Note: the PDK is modified. The flow below ran on ASAP7 with modified .lib files, in which the cells' delays, pin capacitances and power were randomly rescaled. The results are therefore not those of the original ASAP7. The other PDK files (.lef, .gds, wire RC) are unchanged.

<file path="src/rtl/rmii_tx_framer.sv">
// RMII transmit framer: preamble, SFD, payload and optional CRC-32 FCS serialised
// as dibits at 100 Mb/s (one per clock) or 10 Mb/s (one per ten clocks), then the IPG.
module rmii_tx_framer #(
   parameter int PREAMBLE_BYTES = 7,
   parameter int IPG_BYTES      = 12,
   parameter bit GEN_FCS        = 1'b1
) (
   input  logic       rmii_osc,
   input  logic       rst,
   input  logic       speed_10,
   input  logic [7:0] tx_data,
   input  logic       tx_valid,
   input  logic       tx_last,
   output logic       tx_ready,
   output logic [1:0] rmii_tx,
   output logic       rmii_tx_en,
   output logic       busy,
   output logic       underrun
);

   typedef enum logic [2:0] {IDLE, PRE, SFD, DATA, FCS, IPG} state_t;

   localparam logic [15:0] PRE_LAST = 16'(PREAMBLE_BYTES * 4 - 1);
   localparam logic [15:0] IPG_LAST = 16'(IPG_BYTES * 4 - 1);
   localparam logic [31:0] CRC_POLY = 32'hEDB88320;

   function automatic logic [31:0] crc32_byte(input logic [31:0] crc, input logic [7:0] data);
      logic [31:0] c;
      c = crc ^ {24'h0, data};
      for (int i = 0; i < 8; i++) begin
         c = c[0] ? ((c >> 1) ^ CRC_POLY) : (c >> 1);
      end
      return c;
   endfunction

   state_t      state_q, state_d;
   logic [15:0] cnt_q, cnt_d;
   logic [3:0]  div_q, div_d;
   logic        speed_q, speed_d;
   logic [31:0] sh_q, sh_d;
   logic        last_q, last_d;
   logic [31:0] crc_q, crc_d;
   logic [1:0]  tx_q, tx_d;
   logic        tx_en_q, tx_en_d;
   logic        ready_q, ready_d;
   logic        busy_q, busy_d;
   logic        underrun_q, underrun_d;
   logic        tick, tick_next, take, to_ipg;

   always_comb begin
      // NOTE: every variable gets a default before the case so no latch can be inferred.
      state_d    = state_q;
      cnt_d      = cnt_q;
      div_d      = div_q;
      speed_d    = speed_q;
      sh_d       = sh_q;
      last_d     = last_q;
      crc_d      = crc_q;
      tx_d       = tx_q;
      tx_en_d    = tx_en_q;
      underrun_d = 1'b0;
      take       = 1'b0;
      to_ipg     = 1'b0;
      tick       = !speed_q || (div_q == 4'd9);

      if (state_q != IDLE) begin
         div_d = (speed_q && (div_q != 4'd9)) ? div_q + 4'd1 : 4'd0;
      end

      case (state_q)
         IDLE: begin
            // Leaving IDLE is itself a tick: the first preamble dibit goes out now.
            if (tx_valid) begin
               state_d = PRE;
               speed_d = speed_10;
               div_d   = 4'd0;
               cnt_d   = 16'd0;
               crc_d   = 32'hFFFFFFFF;
               tx_d    = 2'b01;
               tx_en_d = 1'b1;
            end
         end
         PRE: begin
            if (tick) begin
               if (cnt_q == PRE_LAST) begin
                  state_d = SFD;
                  cnt_d   = 16'd0;
               end else begin
                  cnt_d = cnt_q + 16'd1;
               end
            end
         end
         SFD: begin
            if (tick) begin
               if (cnt_q == 16'd3) begin
                  take = 1'b1;
               end else begin
                  cnt_d = cnt_q + 16'd1;
                  tx_d  = (cnt_q == 16'd2) ? 2'b11 : 2'b01;
               end
            end
         end
         DATA: begin
            if (tick) begin
               if (cnt_q != 16'd3) begin
                  cnt_d = cnt_q + 16'd1;
                  tx_d  = sh_q[1:0];
                  sh_d  = sh_q >> 2;
               end else if (!last_q) begin
                  take = 1'b1;
               end else if (GEN_FCS) begin
                  state_d = FCS;
                  cnt_d   = 16'd0;
                  tx_d    = ~crc_q[1:0];
                  sh_d    = ~crc_q >> 2;
               end else begin
                  to_ipg = 1'b1;
               end
            end
         end
         FCS: begin
            if (tick) begin
               if (cnt_q == 16'd15) begin
                  to_ipg = 1'b1;
               end else begin
                  cnt_d = cnt_q + 16'd1;
                  tx_d  = sh_q[1:0];
                  sh_d  = sh_q >> 2;
               end
            end
         end
         IPG: begin
            if (tick) begin
               if (cnt_q == IPG_LAST) begin
                  state_d = IDLE;
                  cnt_d   = 16'd0;
                  div_d   = 4'd0;
               end else begin
                  cnt_d = cnt_q + 16'd1;
               end
            end
         end
         default: state_d = IDLE;
      endcase

      // A byte boundary with tx_ready up either loads the next byte or aborts the frame.
      if (take) begin
         if (tx_valid) begin
            state_d = DATA;
            cnt_d   = 16'd0;
            tx_d    = tx_data[1:0];
            sh_d    = {26'h0, tx_data[7:2]};
            last_d  = tx_last;
            crc_d   = crc32_byte(crc_q, tx_data);
         end else begin
            to_ipg     = 1'b1;
            underrun_d = 1'b1;
         end
      end

      if (to_ipg) begin
         state_d = IPG;
         cnt_d   = 16'd0;
         tx_d    = 2'b00;
         tx_en_d = 1'b0;
      end

      // tx_ready is registered, so it is predicted for the cycle that will carry the 4th tick.
      tick_next = !speed_d || (div_d == 4'd9);
      ready_d   = tick_next && (cnt_d == 16'd3) &&
                  ((state_d == SFD) || ((state_d == DATA) && !last_d));
      busy_d    = (state_d != IDLE);
   end

   always_ff @(posedge rmii_osc) begin
      // NOTE: non-blocking assignments only, so every register sees pre-edge values.
      if (rst) begin
         state_q    <= IDLE;
         cnt_q      <= 16'd0;
         div_q      <= 4'd0;
         speed_q    <= 1'b0;
         sh_q       <= 32'd0;
         last_q     <= 1'b0;
         crc_q      <= 32'hFFFFFFFF;
         tx_q       <= 2'b00;
         tx_en_q    <= 1'b0;
         ready_q    <= 1'b0;
         busy_q     <= 1'b0;
         underrun_q <= 1'b0;
      end else begin
         state_q    <= state_d;
         cnt_q      <= cnt_d;
         div_q      <= div_d;
         speed_q    <= speed_d;
         sh_q       <= sh_d;
         last_q     <= last_d;
         crc_q      <= crc_d;
         tx_q       <= tx_d;
         tx_en_q    <= tx_en_d;
         ready_q    <= ready_d;
         busy_q     <= busy_d;
         underrun_q <= underrun_d;
      end
   end

   assign tx_ready   = ready_q;
   assign rmii_tx    = tx_q;
   assign rmii_tx_en = tx_en_q;
   assign busy       = busy_q;
   assign underrun   = underrun_q;

endmodule

</file>
<file path="config.mk">
export PLATFORM = asap7
export DESIGN_NAME = rmii_tx_framer
export DESIGN_NICKNAME = d
export VERILOG_FILES = /design/src/rtl/rmii_tx_framer.sv
export SDC_FILE = /design/constraint.sdc
export NUM_CORES = 1
export LEC_CHECK = 0
export BC_NLDM_LIB_FILES = /design/modified/asap7sc7p5t_AO_RVT_FF_nldm_211120.lib /design/modified/asap7sc7p5t_INVBUF_RVT_FF_nldm_220122.lib /design/modified/asap7sc7p5t_OA_RVT_FF_nldm_211120.lib /design/modified/asap7sc7p5t_SIMPLE_RVT_FF_nldm_211120.lib /design/modified/asap7sc7p5t_SEQ_RVT_FF_nldm_220123.lib
export BUFFER_PORTS_ARGS = -buffer_cell BUFx2_ASAP7_75t_R
export CORE_ASPECT_RATIO = 0.6
export CORE_UTILIZATION = 50
export CORNER = BC
export CTS_BUF_LIST = BUFx8_ASAP7_75t_R
export CTS_CLUSTER_SIZE = 30
export DETAILED_ROUTE_END_ITERATION = 8
export PLACE_DENSITY = 0.68
export SLEW_MARGIN = 5
export SYNTH_ARGS = -nofsm -noshare
export SYNTH_HDL_FRONTEND = slang
export SYNTH_SLANG_ARGS = --single-unit
</file>
<file path="constraint.sdc">
# times in ps, capacitances in fF
create_clock -name rmii_osc -period 230 [get_ports rmii_osc]
set_input_delay 46 -clock rmii_osc [delete_from_list [all_inputs] [get_ports rmii_osc]]
set_output_delay 46 -clock rmii_osc [all_outputs]
set_load 0.5 [all_outputs]
</file>
<file path="asap7_excerpts/config.mk">
# Some lines of asap7/config.mk
# The design's config.mk overrides what is set with ?=.
export DONT_USE_CELLS          = *x1p*_ASAP7* *xp*_ASAP7*
export DONT_USE_CELLS          += SDF* ICG*
export IO_PLACER_H             ?= M4
export IO_PLACER_V             ?= M5
export PLACE_DENSITY ?= 0.60
export MIN_ROUTING_LAYER       ?= M2
export MIN_CLK_ROUTING_LAYER   ?= M4
export MAX_ROUTING_LAYER       ?= M7
</file>
<file path="asap7_excerpts/tech.lef">
# Some lines of asap7/lef/asap7_tech_1x_201209.lef
LAYER M2
  TYPE ROUTING ;
  DIRECTION HORIZONTAL ;
  WIDTH 0.018 ;
  PITCH 0.045 0.036 ;
END M2
LAYER M3
  TYPE ROUTING ;
  DIRECTION VERTICAL ;
  PITCH 0.036 ;
  WIDTH 0.018 ;
END M3
LAYER M4
  TYPE ROUTING ;
  DIRECTION HORIZONTAL ;
  PITCH 0.048 ;
  WIDTH 0.024 ;
END M4
LAYER M5
  TYPE ROUTING ;
  DIRECTION VERTICAL ;
  PITCH 0.048 ;
  WIDTH 0.024 ;
END M5
LAYER M6
  TYPE ROUTING ;
  DIRECTION HORIZONTAL ;
  PITCH 0.064 ;
  WIDTH 0.032 ;
END M6
LAYER M7
  TYPE ROUTING ;
  DIRECTION VERTICAL ;
  PITCH 0.064 ;
  WIDTH 0.032 ;
  TYPE ROUTING ;
  DIRECTION VERTICAL ;
END M7
# Some lines of asap7/lef/asap7sc7p5t_28_R_1x_220121a.lef
SITE asap7sc7p5t
  CLASS CORE ;
  SIZE 0.054 BY 0.270 ;
END asap7sc7p5t
</file>
<file path="asap7_excerpts/setRC.tcl">
# Some lines of asap7/setRC.tcl
# Resistance in kohm and capacitance in fF, per um of wire. Final timing uses extracted values instead.
set_layer_rc -layer M2 -resistance 4.62311E-02 -capacitance 1.84542E-01
set_layer_rc -layer M3 -resistance 3.63251E-02 -capacitance 1.53955E-01
set_layer_rc -layer M4 -resistance 2.03083E-02 -capacitance 1.89434E-01
set_layer_rc -layer M5 -resistance 1.93005E-02 -capacitance 1.71593E-01
set_layer_rc -layer M6 -resistance 1.18619E-02 -capacitance 1.76146E-01
set_layer_rc -layer M7 -resistance 1.25311E-02 -capacitance 1.47030E-01
set_wire_rc -signal -resistance 3.23151E-02 -capacitance 1.73323E-01
set_wire_rc -clock -resistance 5.13971E-02 -capacitance 1.44549E-01
</file>
<file path="asap7_excerpts/modified/cells.lib">
/* modified .lib (not the original values) */
/* Excerpt of the modified library that the flow read. Cells: for some kinds of gate, the type with
   the most instances after synthesis of run 1. It also covers part of the worst setup path after
   layout of run 1. Delay tables are given for some arcs of that path, cut to the rows and columns
   near its slews and loads. Where several tables fit an arc's edges, the slowest sets its delay;
   tables that set no delay on this path are left out. Further tables are examples, with their first
   few index points only. All files have the units and conditions of the first. Other cells,
   attributes and tables are omitted. */
/* /design/modified/asap7sc7p5t_AO_RVT_FF_nldm_211120.lib (modified) */
library (asap7sc7p5t_AO_RVT_FF_nldm_211120) {
  delay_model : table_lookup;
  capacitive_load_unit (1,ff);
  leakage_power_unit : "1pW";
  time_unit : "1ps";
  voltage_unit : "1V";
  input_threshold_pct_fall : 50;
  input_threshold_pct_rise : 50;
  nom_voltage : 0.77;
  output_threshold_pct_fall : 50;
  output_threshold_pct_rise : 50;
  slew_lower_threshold_pct_fall : 10;
  slew_lower_threshold_pct_rise : 10;
  slew_upper_threshold_pct_fall : 90;
  slew_upper_threshold_pct_rise : 90;
  lu_table_template (delay_template_7x7_x1) {
    variable_1 : input_net_transition;
    variable_2 : total_output_net_capacitance;
  }
  cell (AO21x1_ASAP7_75t_R) {
    area : 0.08748;
    leakage_power () {
      value : 59.0509;
    }
    pin (Y) {
      direction : output;
      function : "(A1 * A2) + (B)";
    }
    pin (A1) {
      direction : input;
      capacitance : 0.527007;
      rise_capacitance : 0.527007;
      fall_capacitance : 0.519857;
    }
    pin (A2) {
      direction : input;
      capacitance : 0.539047;
      rise_capacitance : 0.539047;
      fall_capacitance : 0.538901;
    }
    pin (B) {
      direction : input;
      capacitance : 0.539294;
      rise_capacitance : 0.532795;
      fall_capacitance : 0.539294;
    }
  }
  cell (AO221x1_ASAP7_75t_R) {
    area : 0.1458;
    pin (Y) {
      direction : output;
      function : "(A1 * A2) + (B1 * B2) + (C)";
      timing () {
        related_pin : "B2";
        timing_sense : positive_unate;
        timing_type : combinational;
        when : "(A1 * !A2 * B1 * !C)";
        cell_rise (delay_template_7x7_x1) {
          index_1 ("5, 10");
          index_2 ("0.72, 1.44, 2.88");
          values ( \
            "14.7656, 17.0576, 20.9818", \
            "15.5395, 17.8264, 21.7499" \
          );
        }
      }
    }
    pin (A1) {
      direction : input;
      capacitance : 0.445738;
      rise_capacitance : 0.439348;
      fall_capacitance : 0.445738;
    }
    pin (A2) {
      direction : input;
      capacitance : 0.41668;
      rise_capacitance : 0.414263;
      fall_capacitance : 0.41668;
    }
    pin (B1) {
      direction : input;
      capacitance : 0.48487;
      rise_capacitance : 0.484858;
      fall_capacitance : 0.48487;
    }
    pin (B2) {
      direction : input;
      capacitance : 0.456948;
      rise_capacitance : 0.456948;
      fall_capacitance : 0.452634;
    }
    pin (C) {
      direction : input;
      capacitance : 0.45425;
      rise_capacitance : 0.447685;
      fall_capacitance : 0.45425;
    }
  }
}
/* /design/modified/asap7sc7p5t_INVBUF_RVT_FF_nldm_220122.lib (modified) */
library (asap7sc7p5t_INVBUF_RVT_FF_nldm_211120) {
  lu_table_template (delay_template_7x7_x1) {
    variable_1 : input_net_transition;
    variable_2 : total_output_net_capacitance;
  }
  cell (BUFx2_ASAP7_75t_R) {
    area : 0.0729;
    leakage_power () {
      value : 67.8433;
    }
    pin (Y) {
      direction : output;
      function : "A";
    }
    pin (A) {
      direction : input;
      capacitance : 0.571272;
      rise_capacitance : 0.571272;
      fall_capacitance : 0.570939;
    }
  }
  cell (BUFx3_ASAP7_75t_R) {
    area : 0.08748;
    pin (Y) {
      direction : output;
      function : "A";
      timing () {
        related_pin : "A";
        timing_sense : positive_unate;
        timing_type : combinational;
        cell_rise (delay_template_7x7_x1) {
          index_1 ("40, 80");
          index_2 ("2.88, 5.76, 11.52, 23.04");
          values ( \
            "16.4802, 18.7672, 22.9452, 30.9338", \
            "20.1692, 22.5177, 26.7116, 34.7482" \
          );
        }
      }
    }
    pin (A) {
      direction : input;
      capacitance : 0.686578;
      rise_capacitance : 0.686432;
      fall_capacitance : 0.686578;
    }
  }
  cell (INVx1_ASAP7_75t_R) {
    area : 0.04374;
    leakage_power () {
      value : 30.3331;
    }
    pin (Y) {
      direction : output;
      function : "!A";
    }
    pin (A) {
      direction : input;
      capacitance : 0.60167;
      rise_capacitance : 0.601637;
      fall_capacitance : 0.60167;
    }
  }
  cell (INVx2_ASAP7_75t_R) {
    area : 0.05832;
    pin (Y) {
      direction : output;
      function : "!A";
      timing () {
        related_pin : "A";
        timing_sense : negative_unate;
        timing_type : combinational;
        cell_fall (delay_template_7x7_x1) {
          index_1 ("10, 20");
          index_2 ("1.44, 2.88");
          values ( \
            "4.41523, 6.08321", \
            "5.55199, 7.77806" \
          );
        }
      }
    }
    pin (A) {
      direction : input;
      capacitance : 1.162;
      rise_capacitance : 1.16115;
      fall_capacitance : 1.162;
    }
  }
}
/* /design/modified/asap7sc7p5t_OA_RVT_FF_nldm_211120.lib (modified) */
library (asap7sc7p5t_OA_RVT_FF_nldm_211120) {
  lu_table_template (delay_template_7x7_x1) {
    variable_1 : input_net_transition;
    variable_2 : total_output_net_capacitance;
  }
  power_lut_template (power_template_7x7_x1) {
    variable_1 : input_transition_time;
    variable_2 : total_output_net_capacitance;
  }
  cell (OA222x2_ASAP7_75t_R) {
    area : 0.17496;
    leakage_power () {
      value : 168.875;
    }
    pin (Y) {
      direction : output;
      function : "(A1 * B1 * C1) + (A1 * B1 * C2) + (A1 * B2 * C1) + (A1 * B2 * C2) + (A2 * B1 * C1) + (A2 * B1 * C2) + (A2 * B2 * C1) + (A2 * B2 * C2)";
      timing () {
        related_pin : "B1";
        timing_sense : positive_unate;
        timing_type : combinational;
        when : "(!A1 * A2 * !B2 * !C1 * C2)";
        cell_rise (delay_template_7x7_x1) {
          index_1 ("10, 20, 40");
          index_2 ("1.44, 2.88");
          values ( \
            "26.1611, 29.2703", \
            "28.131, 31.2296", \
            "31.916, 35.0412" \
          );
        }
      }
      internal_power () {
        related_pin : "C2";
        when : "(!A1 * A2 * !B1 * B2 * !C1)";
        rise_power (power_template_7x7_x1) {
          index_1 ("5, 10, 20");
          index_2 ("1.44, 2.88, 5.76");
          values ( \
            "0.147353, 0.147943, 0.1513", \
            "0.145268, 0.145753, 0.149452", \
            "0.142922, 0.143244, 0.146823" \
          );
        }
      }
    }
    pin (A1) {
      direction : input;
      capacitance : 0.581035;
      rise_capacitance : 0.580861;
      fall_capacitance : 0.581035;
    }
    pin (A2) {
      direction : input;
      capacitance : 0.542331;
      rise_capacitance : 0.53532;
      fall_capacitance : 0.542331;
    }
    pin (B1) {
      direction : input;
      capacitance : 0.541234;
      rise_capacitance : 0.541234;
      fall_capacitance : 0.535126;
    }
    pin (B2) {
      direction : input;
      capacitance : 0.500696;
      rise_capacitance : 0.499492;
      fall_capacitance : 0.500696;
    }
    pin (C1) {
      direction : input;
      capacitance : 0.544358;
      rise_capacitance : 0.544358;
      fall_capacitance : 0.537974;
    }
    pin (C2) {
      direction : input;
      capacitance : 0.514642;
      rise_capacitance : 0.513733;
      fall_capacitance : 0.514642;
    }
  }
}
/* /design/modified/asap7sc7p5t_SIMPLE_RVT_FF_nldm_211120.lib (modified) */
library (asap7sc7p5t_SIMPLE_RVT_FF_nldm_250407) {
  lu_table_template (delay_template_7x7) {
    variable_1 : input_net_transition;
    variable_2 : total_output_net_capacitance;
  }
  power_lut_template (power_template_7x7) {
    variable_1 : input_transition_time;
    variable_2 : total_output_net_capacitance;
  }
  cell (AND3x1_ASAP7_75t_R) {
    area : 0.08748;
    cell_leakage_power : 38.0446;
    leakage_power () {
      value : 38.0446;
    }
    pin (Y) {
      direction : output;
      function : "(A * B * C)";
    }
    pin (A) {
      direction : input;
      capacitance : 0.542257;
      rise_capacitance : 0.54151;
      fall_capacitance : 0.542257;
    }
    pin (B) {
      direction : input;
      capacitance : 0.508331;
      rise_capacitance : 0.508331;
      fall_capacitance : 0.499059;
    }
    pin (C) {
      direction : input;
      capacitance : 0.535696;
      rise_capacitance : 0.535696;
      fall_capacitance : 0.525787;
    }
  }
  cell (AND4x1_ASAP7_75t_R) {
    area : 0.10206;
    pin (Y) {
      direction : output;
      function : "(A * B * C * D)";
      timing () {
        related_pin : "B";
        timing_sense : positive_unate;
        timing_type : combinational;
        cell_rise (delay_template_7x7) {
          index_1 ("40, 80, 160");
          index_2 ("1.44, 2.88, 5.76");
          values ( \
            "17.8618, 20.8729, 26.0926", \
            "20.7323, 23.7722, 28.9952", \
            "24.9973, 28.114, 33.3932" \
          );
        }
      }
    }
    pin (A) {
      direction : input;
      capacitance : 0.5458;
      rise_capacitance : 0.544802;
      fall_capacitance : 0.5458;
    }
    pin (B) {
      direction : input;
      capacitance : 0.509503;
      rise_capacitance : 0.509503;
      fall_capacitance : 0.500752;
    }
    pin (C) {
      direction : input;
      capacitance : 0.508052;
      rise_capacitance : 0.508052;
      fall_capacitance : 0.498525;
    }
    pin (D) {
      direction : input;
      capacitance : 0.522946;
      rise_capacitance : 0.522946;
      fall_capacitance : 0.512814;
    }
  }
  cell (NAND2x1_ASAP7_75t_R) {
    area : 0.08748;
    cell_leakage_power : 84.7064;
    leakage_power () {
      value : 84.7064;
    }
    pin (Y) {
      direction : output;
      function : "(!A) + (!B)";
      timing () {
        related_pin : "A";
        timing_sense : negative_unate;
        timing_type : combinational;
        cell_rise (delay_template_7x7) {
          index_1 ("5, 10");
          index_2 ("0.72, 1.44, 2.88");
          values ( \
            "4.26522, 5.36646, 7.50712", \
            "5.16669, 6.27451, 8.42974" \
          );
        }
      }
    }
    pin (A) {
      direction : input;
      capacitance : 1.04661;
      rise_capacitance : 1.04661;
      fall_capacitance : 1.01395;
    }
    pin (B) {
      direction : input;
      capacitance : 1.04813;
      rise_capacitance : 1.04657;
      fall_capacitance : 1.04813;
    }
  }
  cell (NOR2x1_ASAP7_75t_R) {
    area : 0.08748;
    cell_leakage_power : 29.8174;
    leakage_power () {
      value : 29.8174;
    }
    pin (Y) {
      direction : output;
      function : "(!A * !B)";
      timing () {
        related_pin : "A";
        timing_sense : negative_unate;
        timing_type : combinational;
        cell_rise (delay_template_7x7) {
          index_1 ("5, 10");
          index_2 ("0.72, 1.44, 2.88");
          values ( \
            "5.83477, 7.45926, 10.6366", \
            "6.88282, 8.55916, 11.7524" \
          );
        }
      }
    }
    pin (A) {
      direction : input;
      capacitance : 0.860658;
      rise_capacitance : 0.831673;
      fall_capacitance : 0.860658;
    }
    pin (B) {
      direction : input;
      capacitance : 0.87231;
      rise_capacitance : 0.87231;
      fall_capacitance : 0.870762;
    }
  }
  cell (OR3x1_ASAP7_75t_R) {
    area : 0.08748;
    cell_leakage_power : 61.1576;
    leakage_power () {
      value : 61.1576;
    }
    pin (Y) {
      direction : output;
      function : "(A) + (B) + (C)";
      timing () {
        related_pin : "A";
        timing_sense : positive_unate;
        timing_type : combinational;
        cell_rise (delay_template_7x7) {
          index_1 ("5, 10, 20");
          index_2 ("0.72, 1.44, 2.88");
          values ( \
            "5.39219, 6.51569, 8.62153", \
            "6.15179, 7.27672, 9.3866", \
            "7.18934, 8.33047, 10.4693" \
          );
        }
      }
    }
    pin (A) {
      direction : input;
      capacitance : 0.607936;
      rise_capacitance : 0.607936;
      fall_capacitance : 0.606794;
    }
    pin (B) {
      direction : input;
      capacitance : 0.570264;
      rise_capacitance : 0.559358;
      fall_capacitance : 0.570264;
    }
    pin (C) {
      direction : input;
      capacitance : 0.601029;
      rise_capacitance : 0.588842;
      fall_capacitance : 0.601029;
    }
  }
  cell (XNOR2x2_ASAP7_75t_R) {
    area : 0.16038;
    cell_leakage_power : 125.036;
    leakage_power () {
      value : 125.036;
    }
    pin (Y) {
      direction : output;
      function : "(A * B) + (!A * !B)";
      timing () {
        related_pin : "A";
        timing_sense : non_unate;
        timing_type : combinational;
        cell_rise (delay_template_7x7) {
          index_1 ("5, 10");
          index_2 ("1.44, 2.88");
          values ( \
            "15.7588, 17.4821", \
            "16.6369, 18.3643" \
          );
        }
      }
      internal_power () {
        related_pin : "B";
        rise_power (power_template_7x7) {
          index_1 ("5, 10, 20");
          index_2 ("1.44, 2.88");
          values ( \
            "0.794381, 0.806918", \
            "0.786792, 0.798579", \
            "0.782192, 0.794214" \
          );
        }
      }
    }
    pin (A) {
      direction : input;
      capacitance : 1.01731;
      rise_capacitance : 1.01128;
      fall_capacitance : 1.01731;
    }
    pin (B) {
      direction : input;
      capacitance : 0.95348;
      rise_capacitance : 0.95348;
      fall_capacitance : 0.863124;
    }
  }
}
/* /design/modified/asap7sc7p5t_SEQ_RVT_FF_nldm_220123.lib (modified) */
library (asap7sc7p5t_SEQ_RVT_FF_nldm_220123) {
  lu_table_template (delay_template_7x7) {
    variable_1 : input_net_transition;
    variable_2 : total_output_net_capacitance;
  }
  power_lut_template (passive_power_template_7x1) {
    variable_1 : input_transition_time;
  }
  cell (DFFHQNx1_ASAP7_75t_R) {
    area : 0.2916;
    leakage_power () {
      value : 152.205;
    }
    pin (QN) {
      direction : output;
      function : "IQN";
      timing () {
        related_pin : "CLK";
        timing_sense : non_unate;
        timing_type : rising_edge;
        cell_rise (delay_template_7x7) {
          index_1 ("5, 10, 20");
          index_2 ("5.76, 11.52");
          values ( \
            "48.034, 62.8753", \
            "49.4846, 64.3381", \
            "51.8836, 66.7236" \
          );
        }
      }
    }
    pin (CLK) {
      direction : input;
      capacitance : 0.589871;
      rise_capacitance : 0.584717;
      fall_capacitance : 0.589871;
      internal_power () {
        when : "(!D * !QN)";
        fall_power (passive_power_template_7x1) {
          index_1 ("5, 10, 20");
          values ( \
            "0.430663, 0.427187, 0.424093" \
          );
        }
      }
    }
    pin (D) {
      direction : input;
      capacitance : 0.702125;
      rise_capacitance : 0.702125;
      fall_capacitance : 0.699759;
    }
    ff (IQN,IQNN) {
      clocked_on : "CLK";
      next_state : "!D";
    }
  }
}
</file>
The following results are with the modified .lib, not the original.
* Use of the excerpt's cells after synthesis of run 1
** Cells by type
- DFFHQNx1 :: number 95, area of all instances 27.702 µm²
- INVx1 :: number 69, area of all instances 3.018 µm²
- XNOR2x2 :: number 65, area of all instances 10.425 µm²
- AO21x1 :: number 48, area of all instances 4.199 µm²
- NAND2x1 :: number 47, area of all instances 4.112 µm²
- NOR2x1 :: number 36, area of all instances 3.149 µm²
- AND3x1 :: number 31, area of all instances 2.712 µm²
- OA222x2 :: number 29, area of all instances 5.074 µm²
- OR3x1 :: number 24, area of all instances 2.100 µm²
- BUFx2 :: number 23, area of all instances 1.677 µm²
- AND4x1 :: number 15, area of all instances 1.531 µm²
- BUFx3 :: number 15, area of all instances 1.312 µm²
- AO221x1 :: number 8, area of all instances 1.166 µm²
- INVx2 :: number 5, area of all instances 0.292 µm²
- other types (27) :: number 180, area of all instances 21.578 µm²
- total :: number 690, area of all instances 90.046 µm²

* Slew, load and delay along the final worst setup path of run 1
With extracted wires. A load is pins plus wire; the timer also models wire resistance, so a delay can differ from the table's value at that load.
** Launch
- Path type :: register to register
- Clock arrival at the launching flip-flop :: 33.4 ps
** Arc by arc
- DFFHQNx1 :: arc CLK->QN, edges rise->rise, wire delay to the input 0.0 ps, input slew 13.2 ps, output load 7.67 fF, cell delay 54.6 ps
- AND4x1 :: arc B->Y, edges rise->rise, wire delay to the input 1.2 ps, input slew 50.9 ps, output load 1.83 fF, cell delay 19.4 ps
- AND2x2 :: arc B->Y, edges rise->rise, wire delay to the input 0.1 ps, input slew 11.0 ps, output load 4.11 fF, cell delay 12.3 ps
- AO21x2 :: arc A2->Y, edges rise->rise, wire delay to the input 0.5 ps, input slew 10.5 ps, output load 3.29 fF, cell delay 17.3 ps
- AO21x2 :: arc A1->Y, edges rise->rise, wire delay to the input 0.3 ps, input slew 12.4 ps, output load 14.88 fF, cell delay 29.0 ps
- BUFx3 :: arc A->Y, edges rise->rise, wire delay to the input 3.3 ps, input slew 46.6 ps, output load 5.77 fF, cell delay 19.2 ps
- OA222x2 :: arc B1->Y, edges rise->rise, wire delay to the input 0.2 ps, input slew 12.5 ps, output load 0.55 fF, cell delay 24.7 ps
- AO221x1 :: arc B2->Y, edges rise->rise, wire delay to the input 0.0 ps, input slew 8.9 ps, output load 1.39 fF, cell delay 17.4 ps
- INVx2 :: arc A->Y, edges rise->fall, wire delay to the input 0.2 ps, input slew 12.7 ps, output load 0.76 fF, cell delay 3.8 ps
** End of the path
- Arrival :: 237.1 ps
- Data required time :: 258.2 ps
- Path slack :: 21.2 ps

The following results are with the modified .lib, not the original.
==> flow_summary.toml, run 1 <==
[critical_path]
startpoint_type = "flop"
critPathKind = "flop to flop"
reg2reg_depth = 8
critical_path_arrival_ps = 237
crit_fanout = 17
worst-r2r-setup-slack_ps = 21
r2r-start = "cnt_q[5]"
r2r_end = "sh_q[4]"
cp.required_ps = 258
startpoint = "cnt_q[5]"
endpoint_kind = "flop"

[floorplan]
start_util_pct = 50.8
fp.dieArea_um2 = 240
die_width_um = 19.3
num_rows = 38
num_io_pins = 19
core_area_um2 = 177
die_h_um = 12.4

[clocking]
clock_latency_ps = 35
root_buffer = "BUFx8"
cts_setup_buffers = 0
cts_buffers = 9
cts_buffer_depth = 2
h-tree-depth = 3
path_clk_slew_ps = 16
cts.sinks = 95
cts_resized = 0
cts_tree = "built"
hold_buffers = 0

[final_layout]
fin_area_um2 = 94.4
drive_gt1_share_pct = 36.3
fin_util_pct = 53.3
diodes = 0
nets = 711
synthToLayoutAreaGrowth_pct = 4.86

[detailed_routing]
wl_m3_um = 787
drt-m2-wl_um = 870
drtPass1Iterations = 4
viasPerCell = 8.53
ant_nets = 0
routed-via-count = 6647
dr_wl_m4_um = 315
wl_per_cell_um = 2.56
postRouteWirelength_mm = 1.99
drc = 0
drt_iter0_markers = 147

[place]
numPortBuffers = 18
hpwlAfterDp_mm = 1.49
placed_cell_area_um2 = 91.8
gp_congestion = 0.631

[power]
p_seq_share_pct = 36.8
clockPowerShare_pct = 44.2
power.internal_mw = 0.635
p_sw_mw = 0.376
swShare_pct = 37.2
p_comb_share_pct = 19.0
ir_drop_v = 0.00352
p_leak_nw = 58.5
p_per_area_mw_per_mm2 = 10700

[sta]
setup-violations-final = 0
hold_violations = 0
maxSlewHeadroom_pct = 73.4
fin_setup_tns_ps = 0
timing.final.crit_period_ps = 209
skew_ps = 3.71
slew_violations = 0
tightest_slew_ps = 85.2
fin_crit_sh_pct = 90.8
max_freq_mhz = 4790
rsz0062_at_grt = "false"

[grt]
overflow = 0
grt_pass1_wl_mm = 3.04
use_m4_pct = 4.43
first_global_vias = 5738
grtUsagem2_pct = 28.2
globalRouteTotalUtil_pct = 10.3
grt_max_degree = 47
busiest_layer = "M2"
grt_util_m3_pct = 16.7

[synth]
async_flop_share_pct = 0
ys_types = 41
syn_area_per_cell_um2 = 0.131
netlist_area_um2 = 90.0
synthCells = 690
ys_seq_elements = 95
yosysSeqAreaShare_pct = 30.8
dominantRegCellSynth = "DFFHQNx1"
ys_warn_count = 1
synth_fp_nets = 703

[flow_run]
drv_cap = 0

[worst_hold_path]
hp-class = "primary input to flop"
min_to = "rmii_tx[0]"
hp-start = "tx_data[0]"
hold_depth = 3

[outcome]
status = "completed"
-- cells in the mapped netlist, drive strengths merged (2+ instances only) --
cell     n  area (um^2)
AOI21    7        0.816
NOR2    53         5.63
AND3    32         2.81
OR3     24         2.10
OA21    20         2.04
OA22     2        0.292
INV     74         3.31
AO32     5        0.583
AO21    50         4.40
NAND2   47         4.11
AND2    16         1.40
NOR3     2        0.321
BUF     45         3.95
OA211   11         1.28
NAND3    3        0.481
OR4     22         2.25
OA222   29         5.07
AO221    8         1.17
AND4    15         1.53
DFFHQN  95         27.7
XNOR2   66         10.6
AND5     8         1.11
OA31     3        0.656
OR2     16         1.40
OAI21   10         1.17
AO22     5        0.656
XOR2     8         1.28
OR5     10         1.17
-- layout make-up --
type                       instances  area [um^2]
inverter                          74         3.31
fill                             879         82.9
tap                               76         2.22
clock buffer                       9         1.57
clock inverter                     7         1.06
multi-input combinational        476         55.1
timing repair buffer              42         3.47
sequential                        95         27.7
-- how the worst max path moves through the flow --
| stage | end | slack, ps |
|---|---|---|
| finish | sh_q[4] | 21 |
| global route | sh_q[2] | 18 |
| CTS | rmii_tx[0] | 24 |
| detailed placement | rmii_tx[0] | 20 |
| global placement | rmii_tx[0] | 23 |
| floorplan | rmii_tx[0] | 47 |
-- flip-flops by register name (all words and copies together) (netlist names) --
register,cells
busy,1
cnt_q,16
crc_q,32
div_q,4
last_q,1
rmii_tx,2
rmii_tx_en,1
sh_q,32
speed_q,1
state_q,3
tx_ready,1
underrun,1
-- cell families (layout without fill, tap and decap cells) --
kind of cell / Yosys count / in the layout / share of synthesized area, %
XOR/XNOR: 74 / 74 / 13.2
AND/OR/NAND/NOR: 248 / 248 / 27.0
AO/OA/AOI/OAI: 154 / 154 / 21.0
flip-flops: 95 / 95 / 30.8
buffers and inverters: 119 / 132 / 8.06
-- per-stage QoR --
stage | hold WS, ps | setup slack (ps) | power [mW] | std cells
6_report | 22.2 | 21.2 | 1.01 | 779
5_1_grt | 22.4 | 18.2 | 1.04 | 779
4_1_cts | 23.7 | 24.0 | 1.01 | 779
3_5_place_dp | 33.4 | 20.4 | 0.574 | 763
3_3_place_gp | 33.4 | 23.4 | 0.574 | 763
2_1_floorplan | 31.0 | 47.3 | 0.549 | 690
-- cell usage in the layout (no fill, tap or decap), drive strengths merged, types with 20 or more instances in the layout --
| master | netlist | routed |
|---|---|---|
| AO21 | 50 | 50 |
| OA21 | 20 | 20 |
| OR4 | 22 | 22 |
| XNOR2 | 66 | 66 |
| AND3 | 32 | 32 |
| BUF | 45 | 51 |
| NAND2 | 47 | 47 |
| OR3 | 24 | 24 |
| INV | 74 | 79 |
| DFFHQN | 95 | 95 |
| NOR2 | 53 | 53 |
| OA222 | 29 | 29 |
-- power by group through the flow --
stage / sequential, mW / combinational [mW] / clock, mW
after floorplan: 0.383 / 0.166 / 0
after global placement: 0.384 / 0.190 / 0
after detailed placement: 0.384 / 0.190 / 0
after CTS: 0.372 / 0.191 / 0.450
after global routing: 0.372 / 0.200 / 0.468
final: 0.372 / 0.193 / 0.447
-- critical path, stage by stage, from the launching register on --
cell	delay, ps
DFFHQNx1	55
AND4x1	19
AND2x2	12
AO21x2	17
AO21x2	29
BUFx3	19
OA222x2	25
AO221x1	17
INVx2	4
-- metal layers --
metal / vias up / part of all wire (%)
M1: 2451 / -
M2: 3616 / 44
M3: 549 / 39
M4: 27 / 16
M5: 4 / 0.90
M6: 0 / 0.15
M7: - / 0
(Power assumes the default switching activity.)
==> run 2: changes to the inputs <==
- CORE_UTILIZATION: 50 -> 59
- GPL_ROUTABILITY_DRIVEN: default -> 0
- PLACE_DENSITY: 0.68 -> 0.78
The following results are with the modified .lib, not the original.
==> flow_summary.toml, run 2 (synthesis gave the netlist of run 1 again) <==
[critical_path]
path_delay_family = "simple AND/OR/NAND/NOR gates"
critical_path_arrival_ps = 240
cp.required_ps = 260
slowest_delay_ps = 46
cp_cell_sequence = "OR2x2 -> OA21x2 -> OR5x1 -> BUFx3 -> NAND2x1 -> BUFx6f -> NOR2x1"
startpoint_type = "flop"
crit_fanout = 24
endpoint_kind = "flop"
crit_buf_inv = 2
crit_slowest_cell = "DFFHQNx1"
critPathKind = "flop to flop"

[clocking]
cts_buffers = 9
hold_buffers = 0
path_clk_slew_ps = 14
cts_tree = "built"
cts.sinks = 95
clock_latency_ps = 34
cts_resized = 0
root_buffer = "BUFx8"
cts_buffer_depth = 2
h-tree-depth = 3
cts_setup_buffers = 0

[power]
power_mw = 0.992
p_per_area_mw_per_mm2 = 10600
ir_drop_v = 0.00503
p_leak_nw = 58.2

[grt]
grt_max_degree = 47
globalRouteTotalUtil_pct = 11.3
grt_pass1_wl_mm = 3.00
overflow = 0
first_global_vias = 5629

[sta]
rsz0062_at_grt = "false"
maxSlewHeadroom_pct = 68.9
skew_ps = 3.42
fin_setup_tns_ps = 0
setup-violations-final = 0
hold_violations = 0
slew_violations = 0
timing.final.crit_period_ps = 210
whs_ps = 28.4
fin_crit_sh_pct = 91.3
tightest_slew_ps = 99.7
max_freq_mhz = 4760

[final_layout]
final_common_cell = "DFFHQNx1"
drive_gt1_share_pct = 36.0
final_cell_count_no_fill = 770
diodes = 0
nets = 709
synthToLayoutAreaGrowth_pct = 4.19
mostFrequentLayoutCells = "DFFHQNx1 (95), INVx1 (70), XNOR2x2 (65)"
top_regs = "crc_q (32), sh_q (32), cnt_q (16)"

[worst_hold_path]
hp-class = "primary input to flop"

[detailed_routing]
postRouteWirelength_mm = 1.96
wl_per_cell_um = 2.54
viasPerCell = 8.70
routed-via-count = 6701
drtPass1Iterations = 5
drc = 0
ant_nets = 0
drt_iter0_markers = 147

[place]
place_inst = 755
hpwlAfterDp_mm = 1.48
numPortBuffers = 18

[floorplan]
num_rows = 35
start_util_pct = 60.0
die_h_um = 11.6
core_area_um2 = 150
fp.dieArea_um2 = 208
num_io_pins = 19
die_width_um = 17.9

[outcome]
status = "completed"

[flow_run]
drv_cap = 0
run 2: worst min-delay path: stages:
cell	delay (ps)
BUFx2	10
OAI21x1	10
NOR2x2	4
run 2: final timing paths:
kind	slack (ps)	cells past startpoint	to	startpoint
max reg2reg	20	7	sh_q[7]	div_q[0]
min reg2reg	34	1	sh_q[30]	sh_q[30]
min	28	3	rmii_tx[0]	tx_data[0]
max	20	7	sh_q[7]	div_q[0]
run 2: area by class of cell:
| type | instances | area (um^2) |
|---|---|---|
| tap | 70 | 2.04 |
| timing repair buffer | 40 | 3.35 |
| multi-input combinational | 476 | 55.1 |
| inverter | 74 | 3.31 |
| sequential | 95 | 27.7 |
| fill | 769 | 56.2 |
| clock buffer | 9 | 1.57 |
| clock inverter | 6 | 0.758 |
run 2: per-stage QoR:
stage,setup WS (ps),instance area (um^2),utilization (%)
floorplan,47.3,90.0,-
global route,20.8,93.8,62.5
detailed placement,27.6,91.5,61.0
CTS,31.3,93.8,62.5
global placement,29.2,91.5,61.0
finish,20.0,93.8,62.5
run 2: power by group:
group / leakage (nW) / total, mW / switching, mW / internal [mW]
clock network: 1.45 / 0.429 / 0.251 / 0.178
logic: 42.3 / 0.189 / 0.105 / 0.0839
registers: 14.5 / 0.374 / 0.00434 / 0.369
total: 58.2 / 0.992 / 0.361 / 0.631
run 2: per-layer routing:
| layer | global-route usage [%] | routed length [um] | part of all wire [%] |
|---|---|---|---|
| M4 | 4.47 | 334 | 17 |
| M5 | 1.23 | 14 | 0.72 |
| M6 | 0 | 4 | 0.20 |
| M3 | 18.4 | 806 | 41 |
| M2 | 31.3 | 798 | 41 |
| M7 | 0 | 0 | 0 |
==> run 3: changes to the inputs <==
- clock period: 230 -> 240 ps (I/O delays scaled with it)
The following results are with the modified .lib, not the original.
==> flow_summary.toml, run 3 (synthesis gave the netlist of run 1 again) <==
[power]
p_leak_nw = 57.5
p_per_area_mw_per_mm2 = 10200
ir_drop_v = 0.00451

[detailed_routing]
ant_nets = 0
viasPerCell = 8.63
drt_iter0_markers = 203
dr_wl_m4_um = 357
drtPass1Iterations = 4
wl_per_cell_um = 2.55
wl_m3_um = 770
routed-via-count = 6603
drc = 0
drt-m2-wl_um = 805
postRouteWirelength_mm = 1.95

[final_layout]
top_regs = "crc_q (32), sh_q (32), cnt_q (16)"
nets = 703
final_common_cell = "DFFHQNx1"
mostFrequentLayoutCells = "DFFHQNx1 (95), INVx1 (71), XNOR2x2 (65)"
drive_gt1_share_pct = 35.4
diodes = 0
synthToLayoutAreaGrowth_pct = 3.64

[sta]
fin_crit_sh_pct = 86.7
setup-violations-final = 0
slew_violations = 0
finalWorstSetupSlack_ps = 31.9
tightest_slew_ps = 91.2
skew_ps = 3.56
fin_setup_tns_ps = 0
maxSlewHeadroom_pct = 71.5
max_freq_mhz = 4810
timing.final.crit_period_ps = 208
hold_violations = 0
rsz0062_at_grt = "false"

[clocking]
cts_resized = 0
h-tree-depth = 3
cts_buffers = 9
path_clk_slew_ps = 13
hold_buffers = 0
cts_tree = "built"
cts.sinks = 95
root_buffer = "BUFx8"
cts_setup_buffers = 0
cts_buffer_depth = 2
clock_latency_ps = 34

[floorplan]
fp.dieArea_um2 = 208
die_width_um = 17.9
core_area_um2 = 150
num_io_pins = 19
start_util_pct = 60.0
num_rows = 35
die_h_um = 11.6

[outcome]
status = "completed"

[grt]
grt_pass1_wl_mm = 3.01
overflow = 0
grt_max_degree = 47
globalRouteTotalUtil_pct = 11.3
first_global_vias = 5568

[critical_path]
critPathKind = "flop to flop"
crit_fanout = 17
endpoint_kind = "flop"
cp_cell_sequence = "AND4x1 -> AND5x2 -> AND3x2 -> NAND2x1 -> OA221x2 -> OA211x2 -> NOR2x2"
critical_path_arrival_ps = 234
slowest_delay_ps = 55
cp.required_ps = 266
startpoint_type = "flop"
crit_slowest_cell = "DFFHQNx1"

[place]
place_ws_ps = 31.2
numPortBuffers = 18
hpwlAfterDp_mm = 1.46

[flow_run]
drv_cap = 0

[worst_hold_path]
hp-class = "primary input to flop"
-- run 3: changes by cell type in the layout (fill, tap and decap cells not counted) --
cell,change
BUFx3,-6
INVx1,+1
INVx2,+1
INVx3,-1
-- run 3: worst paths after layout --
check                                 from          to  slack, ps  depth (start not counted)
worst max-delay path              cnt_q[3]  rmii_tx[0]         32                          7
worst min-delay path            tx_data[0]  rmii_tx[0]         30                          3
worst max register to register    cnt_q[3]  rmii_tx[0]         32                          7
worst min register to register    sh_q[31]    sh_q[31]         33                          1
-- run 3: critical path: cells and delay by family, from the launching register on --
family / cells / cell delay [ps]
AOI/OAI and AO/OA: 2 / 62
DFF: 1 / 55
and+or+nand+nor: 5 / 78
-- run 3: per-stage QoR --
step / utilization (%) / total power [mW] / hold slack (ps) / std cells / instance area, um^2
3_5_place_dp: 60.6 / 0.549 / 32.3 / 749 / 91.0
6_report: 62.2 / 0.953 / 30.0 / 765 / 93.3
5_1_grt: 62.2 / 0.977 / 29.7 / 765 / 93.3
4_1_cts: 62.2 / 0.954 / 29.4 / 765 / 93.3
2_1_floorplan: - / 0.526 / 31.0 / 690 / 90.0
3_3_place_gp: 60.6 / 0.548 / 31.8 / 749 / 91.0
-- run 3: cell type report --
cell class | instances | area (um^2)
repair buffers | 34 | 2.83
well taps | 70 | 2.04
clock inverters | 7 | 0.787
inverters | 74 | 3.31
clock buffers | 9 | 1.57
multi-input cells | 476 | 55.1
flip-flops and latches | 95 | 27.7
fillers | 742 | 56.7
-- run 3: power breakdown --
part	switching (mW)	total [mW]	internal, mW
registers	0.00420	0.358	0.354
logic	0.101	0.181	0.0808
clock network	0.242	0.413	0.171
-- run 3: metal layers --
layer	vias to the layer above	GRT usage, %	share of wire [%]
M1	2434	-	-
M2	3521	31.9	41
M3	624	17.7	39
M4	22	4.70	18
M5	2	1.56	0.97
M6	0	0	0
M7	-	0	0
